## src/rtl/zubri_link_rx_if.sv

```systemverilog
// zubri_link_rx_if: command bus between the link receiver and the
// 27-bit-word storage controller. The receiver drives the request and
// data-phase strobes plus the latched address/data; the controller
// returns its address-capture pulse (adrWrite) as adr_ack.
interface zubri_link_rx_if;
  logic        write;
  logic        read;
  logic        parity;
  logic        out_data;
  logic [8:0]  out_A;
  logic [26:0] out_D;
  logic        adr_ack;

  modport master (
    output write, read, parity, out_data, out_A, out_D,
    input  adr_ack
  );

  modport slave (
    input  write, read, parity, out_data, out_A, out_D,
    output adr_ack
  );
endinterface

```

## src/rtl/zubri_link_rx.sv

```systemverilog
// zubri_link_rx: serial command receiver in front of the storage controller.
// Deserialises 38-bit frames (op, 9-bit address, 27-bit data, odd parity),
// checks them and sequences write/read, parity and out_data strobes, holding
// each long enough for the controller's clk/6 state machine.
// Optional feature macro: LINK_RX_PARITY_EN -- when defined, odd parity over
// the whole frame is checked; when undefined only the length is checked.
module zubri_link_rx #(
  parameter int STROBE_CYC  = 12,
  parameter int ACK_TIMEOUT = 255,
  parameter int CNT_W       = 8
) (
  input  logic               clk,
  input  logic               nrst,
  input  logic               ser_clk,
  input  logic               ser_data,
  input  logic               ser_frame,
  zubri_link_rx_if.master    bus,
  output logic               busy,
  output logic [CNT_W-1:0]   frame_err_cnt,
  output logic [CNT_W-1:0]   timeout_cnt
);

  localparam logic [5:0] FRAME_LEN = 6'd38;
  localparam logic [5:0] BCNT_MAX  = 6'd39;

  // One shared timer covers the ack wait and all data-phase windows.
  localparam int TMR_MAX = (ACK_TIMEOUT > 2 * STROBE_CYC) ? ACK_TIMEOUT : 2 * STROBE_CYC;
  localparam int TMR_W   = $clog2(TMR_MAX + 1);

  localparam logic [TMR_W-1:0] TMR_ONE        = {{(TMR_W-1){1'b0}}, 1'b1};
  localparam logic [TMR_W-1:0] TMR_ACK_LAST   = TMR_W'(ACK_TIMEOUT - 1);
  localparam logic [TMR_W-1:0] TMR_STB_LAST   = TMR_W'(STROBE_CYC - 1);
  localparam logic [TMR_W-1:0] TMR_FETCH_LAST = TMR_W'(2 * STROBE_CYC - 1);

  typedef enum logic [2:0] {
    ST_IDLE  = 3'd0,
    ST_SHIFT = 3'd1,
    ST_CHECK = 3'd2,
    ST_REQ   = 3'd3,
    ST_DATA  = 3'd4,
    ST_FETCH = 3'd5,
    ST_DONE  = 3'd6
  } state_t;

  // Saturating +1 for the error counters.
  function automatic logic [CNT_W-1:0] sat_inc(input logic [CNT_W-1:0] v);
    if (v == {CNT_W{1'b1}}) begin
      return v;
    end else begin
      return v + {{(CNT_W-1){1'b0}}, 1'b1};
    end
  endfunction

`ifdef LINK_RX_PARITY_EN
  // Odd parity: the XOR of all 38 frame bits, parity bit included, is 1.
  function automatic logic odd_parity_ok(input logic [37:0] f);
    return ^f;
  endfunction
`endif

  // Synchroniser and edge-detect registers
  logic ser_clk_meta_r, ser_clk_sync_r, ser_clk_prev_r;
  logic ser_data_meta_r, ser_data_sync_r;
  logic frame_meta_r, frame_sync_r, frame_prev_r;
  logic adr_ack_prev_r;

  // FSM and datapath registers
  state_t            state_r;
  logic [37:0]       shift_r;
  logic [5:0]        bit_cnt_r;
  logic [TMR_W-1:0]  timer_r;
  logic              op_r;
  logic              write_r, read_r, parity_r, out_data_r, busy_r;
  logic [8:0]        addr_r;
  logic [26:0]       data_r;
  logic [CNT_W-1:0]  frame_err_r, timeout_r;

  // Next-state values
  state_t            state_nxt_s;
  logic [37:0]       shift_nxt_s;
  logic [5:0]        bit_cnt_nxt_s;
  logic [TMR_W-1:0]  timer_nxt_s;
  logic              op_nxt_s;
  logic              write_nxt_s, read_nxt_s, parity_nxt_s, out_data_nxt_s, busy_nxt_s;
  logic [8:0]        addr_nxt_s;
  logic [26:0]       data_nxt_s;
  logic [CNT_W-1:0]  frame_err_nxt_s, timeout_nxt_s;

  logic sclk_rise_s, frame_rise_s, frame_fall_s, ack_rise_s;
  logic frame_ok_s;

  assign sclk_rise_s  = ser_clk_sync_r & ~ser_clk_prev_r;
  assign frame_rise_s = frame_sync_r & ~frame_prev_r;
  assign frame_fall_s = ~frame_sync_r & frame_prev_r;
  assign ack_rise_s   = bus.adr_ack & ~adr_ack_prev_r;

`ifdef LINK_RX_PARITY_EN
  assign frame_ok_s = (bit_cnt_r == FRAME_LEN) && odd_parity_ok(shift_r);
`else
  assign frame_ok_s = (bit_cnt_r == FRAME_LEN);
`endif

  // Two-flop synchronisers for the link inputs plus previous-value flops for edge detection.
  always_ff @(posedge clk or negedge nrst) begin
    if (!nrst) begin
      ser_clk_meta_r  <= 1'b0;
      ser_clk_sync_r  <= 1'b0;
      ser_clk_prev_r  <= 1'b0;
      ser_data_meta_r <= 1'b0;
      ser_data_sync_r <= 1'b0;
      frame_meta_r    <= 1'b0;
      frame_sync_r    <= 1'b0;
      frame_prev_r    <= 1'b0;
      adr_ack_prev_r  <= 1'b0;
    end else begin
      ser_clk_meta_r  <= ser_clk;
      ser_clk_sync_r  <= ser_clk_meta_r;
      ser_clk_prev_r  <= ser_clk_sync_r;
      ser_data_meta_r <= ser_data;
      ser_data_sync_r <= ser_data_meta_r;
      frame_meta_r    <= ser_frame;
      frame_sync_r    <= frame_meta_r;
      frame_prev_r    <= frame_sync_r;
      adr_ack_prev_r  <= bus.adr_ack;
    end
  end

  // Next-state, strobe and counter logic for the frame/command sequencer.
  always_comb begin
    state_nxt_s     = state_r;
    shift_nxt_s     = shift_r;
    bit_cnt_nxt_s   = bit_cnt_r;
    timer_nxt_s     = timer_r;
    op_nxt_s        = op_r;
    write_nxt_s     = write_r;
    read_nxt_s      = read_r;
    parity_nxt_s    = parity_r;
    out_data_nxt_s  = out_data_r;
    addr_nxt_s      = addr_r;
    data_nxt_s      = data_r;
    frame_err_nxt_s = frame_err_r;
    timeout_nxt_s   = timeout_r;

    case (state_r)
      ST_IDLE: begin
        if (frame_rise_s) begin
          shift_nxt_s   = '0;
          bit_cnt_nxt_s = '0;
          state_nxt_s   = ST_SHIFT;
        end else begin
          state_nxt_s   = ST_IDLE;
        end
      end

      ST_SHIFT: begin
        // A frame edge wins over a bit edge in the same cycle.
        if (frame_fall_s) begin
          state_nxt_s = ST_CHECK;
        end else if (sclk_rise_s && frame_sync_r) begin
          shift_nxt_s = {shift_r[36:0], ser_data_sync_r};
          if (bit_cnt_r != BCNT_MAX) begin
            bit_cnt_nxt_s = bit_cnt_r + 6'd1;
          end else begin
            bit_cnt_nxt_s = bit_cnt_r;
          end
        end else begin
          state_nxt_s = ST_SHIFT;
        end
      end

      ST_CHECK: begin
        if (!frame_ok_s) begin
          frame_err_nxt_s = sat_inc(frame_err_r);
          state_nxt_s     = ST_IDLE;
        end else begin
          op_nxt_s    = shift_r[37];
          addr_nxt_s  = shift_r[36:28];
          data_nxt_s  = shift_r[27:1];
          write_nxt_s = shift_r[37];
          read_nxt_s  = ~shift_r[37];
          timer_nxt_s = '0;
          state_nxt_s = ST_REQ;
        end
      end

      ST_REQ: begin
        // An ack landing on the last timeout cycle still counts as an ack.
        if (ack_rise_s) begin
          write_nxt_s = 1'b0;
          read_nxt_s  = 1'b0;
          timer_nxt_s = '0;
          if (op_r) begin
            parity_nxt_s = 1'b1;
            state_nxt_s  = ST_DATA;
          end else begin
            state_nxt_s  = ST_FETCH;
          end
        end else if (timer_r == TMR_ACK_LAST) begin
          write_nxt_s   = 1'b0;
          read_nxt_s    = 1'b0;
          timer_nxt_s   = '0;
          timeout_nxt_s = sat_inc(timeout_r);
          state_nxt_s   = ST_IDLE;
        end else begin
          timer_nxt_s = timer_r + TMR_ONE;
        end
      end

      ST_DATA: begin
        if (timer_r == TMR_STB_LAST) begin
          parity_nxt_s = 1'b0;
          timer_nxt_s  = '0;
          state_nxt_s  = ST_DONE;
        end else begin
          timer_nxt_s  = timer_r + TMR_ONE;
        end
      end

      ST_FETCH: begin
        // First window models the read latency, second holds out_data.
        if (timer_r == TMR_FETCH_LAST) begin
          out_data_nxt_s = 1'b0;
          timer_nxt_s    = '0;
          state_nxt_s    = ST_DONE;
        end else begin
          timer_nxt_s = timer_r + TMR_ONE;
          if (timer_r == TMR_STB_LAST) begin
            out_data_nxt_s = 1'b1;
          end else begin
            out_data_nxt_s = out_data_r;
          end
        end
      end

      ST_DONE: begin
        if (timer_r == TMR_STB_LAST) begin
          timer_nxt_s = '0;
          state_nxt_s = ST_IDLE;
        end else begin
          timer_nxt_s = timer_r + TMR_ONE;
        end
      end

      default: begin
        write_nxt_s    = 1'b0;
        read_nxt_s     = 1'b0;
        parity_nxt_s   = 1'b0;
        out_data_nxt_s = 1'b0;
        timer_nxt_s    = '0;
        state_nxt_s    = ST_IDLE;
      end
    endcase

    // A new frame while a command is in flight is dropped and counted.
    if (frame_rise_s && (state_r != ST_IDLE) && (state_r != ST_SHIFT)) begin
      frame_err_nxt_s = sat_inc(frame_err_nxt_s);
    end else begin
      frame_err_nxt_s = frame_err_nxt_s;
    end

    busy_nxt_s = (state_nxt_s == ST_REQ) || (state_nxt_s == ST_DATA) ||
                 (state_nxt_s == ST_FETCH) || (state_nxt_s == ST_DONE);
  end

  // State, datapath and registered outputs; reset clears strobes asynchronously.
  always_ff @(posedge clk or negedge nrst) begin
    if (!nrst) begin
      state_r     <= ST_IDLE;
      shift_r     <= '0;
      bit_cnt_r   <= '0;
      timer_r     <= '0;
      op_r        <= 1'b0;
      write_r     <= 1'b0;
      read_r      <= 1'b0;
      parity_r    <= 1'b0;
      out_data_r  <= 1'b0;
      busy_r      <= 1'b0;
      addr_r      <= '0;
      data_r      <= '0;
      frame_err_r <= '0;
      timeout_r   <= '0;
    end else begin
      state_r     <= state_nxt_s;
      shift_r     <= shift_nxt_s;
      bit_cnt_r   <= bit_cnt_nxt_s;
      timer_r     <= timer_nxt_s;
      op_r        <= op_nxt_s;
      write_r     <= write_nxt_s;
      read_r      <= read_nxt_s;
      parity_r    <= parity_nxt_s;
      out_data_r  <= out_data_nxt_s;
      busy_r      <= busy_nxt_s;
      addr_r      <= addr_nxt_s;
      data_r      <= data_nxt_s;
      frame_err_r <= frame_err_nxt_s;
      timeout_r   <= timeout_nxt_s;
    end
  end

  assign bus.write      = write_r;
  assign bus.read       = read_r;
  assign bus.parity     = parity_r;
  assign bus.out_data   = out_data_r;
  assign bus.out_A      = addr_r;
  assign bus.out_D      = data_r;
  assign busy           = busy_r;
  assign frame_err_cnt  = frame_err_r;
  assign timeout_cnt    = timeout_r;

endmodule

```

## src/flat_wrapper.sv

```systemverilog
// flat-port wrapper written by rule: the top's interface ports become plain ports
module zubri_link_rx_flat 
#(
  parameter int STROBE_CYC  = 12,
  parameter int ACK_TIMEOUT = 255,
  parameter int CNT_W       = 8
)
  (clk, nrst, ser_clk, ser_data, ser_frame, busy, frame_err_cnt, timeout_cnt, bus_write, bus_read, bus_parity, bus_out_data, bus_out_A, bus_out_D, bus_adr_ack);
  zubri_link_rx_if bus_i ();
  input  logic clk;
  input  logic nrst;
  input  logic ser_clk;
  input  logic ser_data;
  input  logic ser_frame;
  output logic busy;
  output logic [CNT_W-1:0] frame_err_cnt;
  output logic [CNT_W-1:0] timeout_cnt;
  output wire logic [$bits(bus_i.write)-1:0] bus_write;
  output wire logic [$bits(bus_i.read)-1:0] bus_read;
  output wire logic [$bits(bus_i.parity)-1:0] bus_parity;
  output wire logic [$bits(bus_i.out_data)-1:0] bus_out_data;
  output wire logic [$bits(bus_i.out_A)-1:0] bus_out_A;
  output wire logic [$bits(bus_i.out_D)-1:0] bus_out_D;
  input wire logic [$bits(bus_i.adr_ack)-1:0] bus_adr_ack;
  assign bus_write = bus_i.write;
  assign bus_read = bus_i.read;
  assign bus_parity = bus_i.parity;
  assign bus_out_data = bus_i.out_data;
  assign bus_out_A = bus_i.out_A;
  assign bus_out_D = bus_i.out_D;
  assign bus_i.adr_ack = bus_adr_ack;
  zubri_link_rx #(.STROBE_CYC(STROBE_CYC), .ACK_TIMEOUT(ACK_TIMEOUT), .CNT_W(CNT_W)) u_core (.clk(clk), .nrst(nrst), .ser_clk(ser_clk), .ser_data(ser_data), .ser_frame(ser_frame), .bus(bus_i), .busy(busy), .frame_err_cnt(frame_err_cnt), .timeout_cnt(timeout_cnt));
endmodule
```

## config.mk

```make
export PLATFORM = asap7
export DESIGN_NAME = zubri_link_rx_flat
export DESIGN_NICKNAME = d
export VERILOG_FILES = /design/src/rtl/zubri_link_rx_if.sv /design/src/rtl/zubri_link_rx.sv /design/src/flat_wrapper.sv
export SDC_FILE = /design/constraint.sdc
export NUM_CORES = 1
export LEC_CHECK = 0
export ABC_AREA = 1
export BUFFER_PORTS_ARGS = -buffer_cell BUFx2_ASAP7_75t_R
export CORE_MARGIN = 1
export CORE_UTILIZATION = 40
export CORNER = TC
export DETAILED_ROUTE_END_ITERATION = 6
export GPL_ROUTABILITY_DRIVEN = 0
export HOLD_SLACK_MARGIN = 10.0
export PLACE_DENSITY = 0.7
export SLEW_MARGIN = 40
export SYNTH_ARGS = -nofsm -noshare
export SYNTH_HDL_FRONTEND = slang
export SYNTH_SLANG_ARGS = --single-unit
```

## constraint.sdc

```tcl
# times in ps, capacitances in fF
create_clock -name clk -period 290 [get_ports clk]
set_input_delay 29 -clock clk [delete_from_list [all_inputs] [get_ports clk]]
set_output_delay 29 -clock clk [all_outputs]
set_load 1 [all_outputs]
```

# ---- Word-level counts from Yosys, hierarchy flattened
# Index checks and enable logic that the tools add are counted.
dict set report word_totals {
  register_bits 122
  inputBits 6
  output_inout_bits 57
  word_cells 138
}
dict set report op_classes {
  n_addsub 5
  eq_ne 29
  n_mux 44
  bitwise 15
  reduce_logical 22
}
# cell count
set ops {}
lappend ops {{2-to-1 mux 38 bit} 3}
lappend ops {{2-to-1 mux 8 bit} 10}
lappend ops {{one-hot mux 38 bit (2 select lines)} 1}
lappend ops {{one-hot mux 8 bit (5 select lines)} 1}
lappend ops {{adder 8 x 1 -> 8 bit (second input constant)} 4}
lappend ops {{equality test 8 bit (second input constant)} 4}
lappend ops {{2-to-1 mux 6 bit} 4}
lappend ops {{2-to-1 mux 3 bit} 7}
lappend ops {{one-hot mux 3 bit (7 select lines)} 1}
lappend ops {{equality test 3 bit (second input constant)} 6}
lappend ops {{!= test 2 x 1 -> 1 bit (second input constant)} 7}
lappend ops {{one-hot mux 6 bit (2 select lines)} 1}
lappend ops {{AND reduction 4 bit} 3}
lappend ops {{2-to-1 mux 1 bit} 11}
lappend ops {{NOT 1 bit} 11}
lappend ops {{OR reduction 5 bit} 2}
lappend ops {{equality test 3 x 2 -> 1 bit (second input constant)} 3}
lappend ops {{!= test 3 x 1 -> 1 bit (second input constant)} 3}
lappend ops {{one-hot mux 1 bit (3 select lines)} 3}
lappend ops {{equality test 8 x 4 -> 1 bit (second input constant)} 1}
lappend ops {{equality test 8 x 5 -> 1 bit (second input constant)} 1}
lappend ops {{adder 6 x 1 -> 6 bit (second input constant)} 1}
lappend ops {{equality test 6 bit (second input constant)} 1}
lappend ops {{!= test 6 bit (second input constant)} 1}
lappend ops {{15 further kinds} 25}

# ---- Depth between registers and ports, before layout
dict set report depth {
  depth_word 10
  mapped_depth 12
}

# ---- Worst setup path before layout
# No wires, ideal clock.
dict set report synth_timing {
  path_type {register to register}
  start {reg u_core.state_r[1]}
  end {reg u_core.frame_err_r[4] (netlist: u_core.frame_err_cnt[4])}
  t_arrival_ps 294.5
  required_time_ps 266.0
  slack_ps -28.4
  stages_incl_launch_ff 11
  n_path_buf 0
  period_less_slack_ps 318.4
  cell_sequence {DFFASRHQNx1 -> INVx5 -> NAND3x2 -> INVx4 -> OAI21x1 -> NOR2x2 -> OAI21x1 -> INVx3 -> AND4x2 -> NOR2x1 -> AOI21x1}
}
dict set report synth_between {
  elab_chain_len 5
}
# element line
set synth_rtl {}
lappend synth_rtl {{start, declared} zubri_link_rx.sv:68} ;# state_t state_r;
lappend synth_rtl {{start signal, assigned} zubri_link_rx.sv:283} ;# state_r <= state_nxt_s;
lappend synth_rtl {{equality test 3 x 2 -> 1 bit} zubri_link_rx.sv:144} ;# case (state_r)
lappend synth_rtl {{2-to-1 mux 8 bit} zubri_link_rx.sv:144}
lappend synth_rtl {{adder 8 x 1 -> 8 bit / equality test 8 bit (equally long branches)} {zubri_link_rx.sv:50, zubri_link_rx.sv:47}}
lappend synth_rtl {{2-to-1 mux 8 bit} zubri_link_rx.sv:47} ;# if (v == {CNT_W{1'b1}}) begin
lappend synth_rtl {{2-to-1 mux 8 bit *} zubri_link_rx.sv:255} ;# if (frame_rise_s && (state_r != ST_IDLE) && (state_r != ST_SHIFT)) begin
lappend synth_rtl {{net u_core.frame_err_nxt_s[4]} zubri_link_rx.sv:87} ;# logic [CNT_W-1:0] frame_err_nxt_s, timeout_nxt_s;
lappend synth_rtl {{end signal, assigned} zubri_link_rx.sv:295} ;# frame_err_r <= frame_err_nxt_s;
lappend synth_rtl {{end, declared} zubri_link_rx.sv:76} ;# logic [CNT_W-1:0] frame_err_r, timeout_r;
# The timed path passes the listed nets; every way through them passes the cells marked *.
# A chain may end at the register's enable or synchronous reset.

# ---- Worst setup path after layout
dict set report layout_timing {
  start {reg u_core.bit_cnt_r[1]}
  end {reg u_core.frame_err_r[3] (netlist: u_core.frame_err_cnt[3])}
}
dict set report layout_between {
  elab_chain_len 6
}
# element line
set layout_rtl {}
lappend layout_rtl {{start, declared} zubri_link_rx.sv:70} ;# logic [5:0] bit_cnt_r;
lappend layout_rtl {{start signal, assigned} zubri_link_rx.sv:285} ;# bit_cnt_r <= bit_cnt_nxt_s;
lappend layout_rtl {{equality test 6 bit *} zubri_link_rx.sv:100} ;# assign frame_ok_s = (bit_cnt_r == FRAME_LEN);
lappend layout_rtl {{2-to-1 mux 8 bit *} zubri_link_rx.sv:172} ;# if (!frame_ok_s) begin
lappend layout_rtl {{2-to-1 mux 8 bit *} zubri_link_rx.sv:144}
lappend layout_rtl {{adder 8 x 1 -> 8 bit / equality test 8 bit (equally long branches)} {zubri_link_rx.sv:50, zubri_link_rx.sv:47}}
lappend layout_rtl {{2-to-1 mux 8 bit} zubri_link_rx.sv:47}
lappend layout_rtl {{2-to-1 mux 8 bit *} zubri_link_rx.sv:255}
lappend layout_rtl {{net u_core.frame_err_nxt_s[3]} zubri_link_rx.sv:87}
# Marks and branches as above.

==> impl_metrics.py <==
metrics = {
    "outcome": {
        "status": "complete, but fails checks",
        "violations": "setup timing",
    },
    "synthesis": {
        "synthMostInstantiatedCell": "DFFASRHQNx1",
        "yosysTopAreaCell": "DFFASRHQNx1",
        "synth.avg_cell_area_um2": 0.148,
        "syn-instance-count": 610,
        "syn-cell-area_um2": 90.5,
        "yosysUniqueCellTypes": 40,
        "synth_commonest_cells": "DFFASRHQNx1, INVx1, NOR2x1, OAI21x1, AO21x1",
        "yosysWarnings": 1,
        "ys_ff_latch": 122,
        "synth_seq_area_share_pct": 51.1,
        "ys_async_sr_fraction_pct": 100,
        "synthTopCellsByArea": "DFFASRHQNx1, NOR2x1, OAI21x1",
        "synth_top_area_share_pct": 51.1,
        "ys.flop_type": "DFFASRHQNx1",
    },
    "critical_path": {
        "critPathCapture": "u_core.frame_err_cnt[3]$_DFF_PN0_",
        "r2r_end": "u_core.frame_err_cnt[3]$_DFF_PN0_",
        "worstSetupPathType": "flip-flop to flip-flop",
        "startpoint_type": "flip-flop",
        "r2r_slack_ps": -15,
        "ff2ff_path_depth": 11,
        "arrival_ps": 367,
        "required_ps": 352,
        "crit_path_max_fanout": 3,
        "cp-startpoint": "u_core.bit_cnt_r[1]$_DFFE_PN0P_",
        "r2r-start": "u_core.bit_cnt_r[1]$_DFFE_PN0P_",
        "cp-end-kind": "flip-flop",
    },
    "cells_and_area": {
        "fin_nets": 912,
        "n_fill_cell": 1209,
        "drive_gt1_share_pct": 31.9,
        "ff_latch_area_um2": 46.2,
        "antenna_cells": 0,
        "multiInputGateArea_um2": 38.1,
        "final_area_um2": 119,
        "area_growth_pct": 31.2,
    },
    "hold_path": {
        "min_path_type": "input port to flip-flop",
    },
    "floorplan": {
        "die_w_um": 17.0,
        "dieHeight_um": 17.0,
        "initial_utilization_pct": 40.6,
        "dieArea_um2": 290,
        "core_um2": 223,
        "row_count": 55,
        "io_pins": 63,
    },
    "cts": {
        "clkLatencyLatePin_ps": 83,
        "numCtsBuffers": 17,
        "cts-root-buf": "BUFx4",
        "h-tree-depth": 4,
        "path_clk_slew_ps": 15,
        "cts_tree": "done",
        "cts.sinks": 122,
        "clockBufferDepth": 2,
    },
    "sta": {
        "maxSlewViolCount": 0,
        "period_share_pct": 105,
        "fmax_ghz": 3.28,
        "fin_skew_ps": 5.14,
        "period_minus_slack_ps": 305,
        "setup_viol": 74,
        "finalHoldViolations": 0,
        "rsz0062_at_grt": "true",
        "fin_hold_ws_ps": 13.8,
        "max_slew_margin_pct": 63.0,
        "postLayoutSetupSlackWorst_ps": -14.7,
        "tightestPinTransition_ps": 118,
    },
    "placement": {
        "portBuffers": 62,
        "place_area_um2": 109,
        "dp_worst_setup_slack_ps": -17.4,
        "place_hpwl_um": 1160,
    },
    "global_route": {
        "grt_pass1_vias": 5886,
        "track_usage_pct": 7.02,
        "grt_max_degree": 49,
        "grt_remaining_overflow": 0,
        "grt_pass1_wl_um": 2630,
    },
    "route": {
        "wl_per_cell_um": 1.57,
        "drt_pass1_iterations": 3,
        "vias": 6134,
        "via_per_inst": 5.97,
        "wl_m3_um": 833,
        "drc": 0,
        "m4_length_um": 101,
        "wl_m2_um": 628,
        "drt_iter0_drc": 108,
        "routed_wirelength_um": 1610,
        "antenna_left": 0,
    },
    "run": {
        "max-cap-violations": 0,
    },
    "power": {
        "ir_drop_v": 0.00373,
        "powerDensity_mw_per_mm2": 12100,
        "leakage_uw": 0.101,
    },
}
what timing repair did:
| item | in CTS | in global routing |
|---|---|---|
| pin swaps | 11 | 20 |
| resized for setup | 6 | 30 |
| setup buffers | 12 | 9 |
| cloned | 0 | 3 |
| hold endpoints to repair | 31 | 1 |
| endpoints found under the setup margin | 93 | 100 |
| hold buffers | 20 | 1 |
worst max-delay path, stage by stage (launching register included):
cell and delay [ps]:
DFFASRHQNx1 65, INVx2 14, NAND2x1 19, NOR2x2 19, AOI21x1 25, BUFx3 28, AO21x1 27, NAND2x2 15
NOR2x2 15, NAND2x2 12, OAI21x1 19, XOR2x1 24
registers in the layout, indices dropped and copies added, names as in the netlist, 3 cells and up:
signal                count
u_core.bus.out_D         27
u_core.shift_r           38
u_core.bus.out_A          9
u_core.state_r            3
u_core.timeout_cnt        8
u_core.frame_err_cnt      8
u_core.timer_r            8
u_core.bit_cnt_r          6
report_power, final:
| group | total [uW] | switching [uW] | internal, uW |
|---|---|---|---|
| Combinational | 532 | 296 | 236 |
| Sequential | 389 | 29.9 | 359 |
| Clock | 515 | 225 | 290 |
area by class of cell:
cell class                 count  share of cell area, %
sequential                   122                   38.9
multi-input combinational    361                   32.1
timing repair buffer         178                   13.4
tie                          122                   4.49
inverter                     104                   4.15
clock buffer                  19                   3.18
tap                          110                   2.70
clock inverter                12                   1.09
routing by layer:
layer	GRT usage, %	part of all wire (%)	up-vias
M1	-	-	2412
M2	15.4	39	3446
M3	14.8	52	224
M4	2.19	6.3	52
M5	2.03	2.9	0
M6	0	0	0
M7	0	0	-
metrics by stage:
step	TNS, ps	utilization (%)	cells	power, uW
2_1_floorplan	-491	-	731	742
5_1_grt	-1173	53.3	1028	1490
3_3_place_gp	-298	48.9	955	880
4_1_cts	-311	52.4	1017	1420
6_report	-378	53.3	1028	1440
3_5_place_dp	-396	48.9	955	884
cell families (layout without fill, tap and decap cells):
| group | Yosys count | count (layout) | share of synthesized area (%) |
|---|---|---|---|
| compound gates | 138 | 138 | 16.2 |
| xor+xnor | 15 | 15 | 2.67 |
| buf+inv | 126 | 313 | 7.41 |
| flops | 122 | 122 | 51.1 |
| other cells | 1 | 122 | 0.0483 |
| simple gates | 208 | 208 | 22.5 |
how the worst min path moves through the flow:
stage | from | endpoint | slack, ps | cells after the start
after detailed placement | ser_frame | u_core.frame_meta_r$_DFF_PN0_ | 35 | 1
final | ser_frame | u_core.frame_meta_r$_DFF_PN0_ | 14 | 5
after global placement | ser_frame | u_core.frame_meta_r$_DFF_PN0_ | 35 | 1
after CTS | ser_clk | u_core.ser_clk_meta_r$_DFF_PN0_ | 13 | 5
after floorplan | nrst | u_core.adr_ack_prev_r$_DFF_PN0_ | 8 | 0
after global routing | ser_data | u_core.ser_data_meta_r$_DFF_PN0_ | 10 | 5
placed cells by master, fill, tap and decap left out, drive strengths merged:
master and instances:
AND2 10, AND3 14, AND4 3, AND5 2, AO21 49, AO22 7
AOI21 15, AOI211 1, BUF 197, CKINVDC 1, DFFASRHQN 122, INV 115
NAND2 36, NAND3 7, NOR2 85, NOR3 2, OA21 11, OA211 1
OAI21 53, OAI22 1, OR2 2, OR3 44, OR4 3, TIEHI 122
XOR2 15
(Power assumes the default switching activity.)
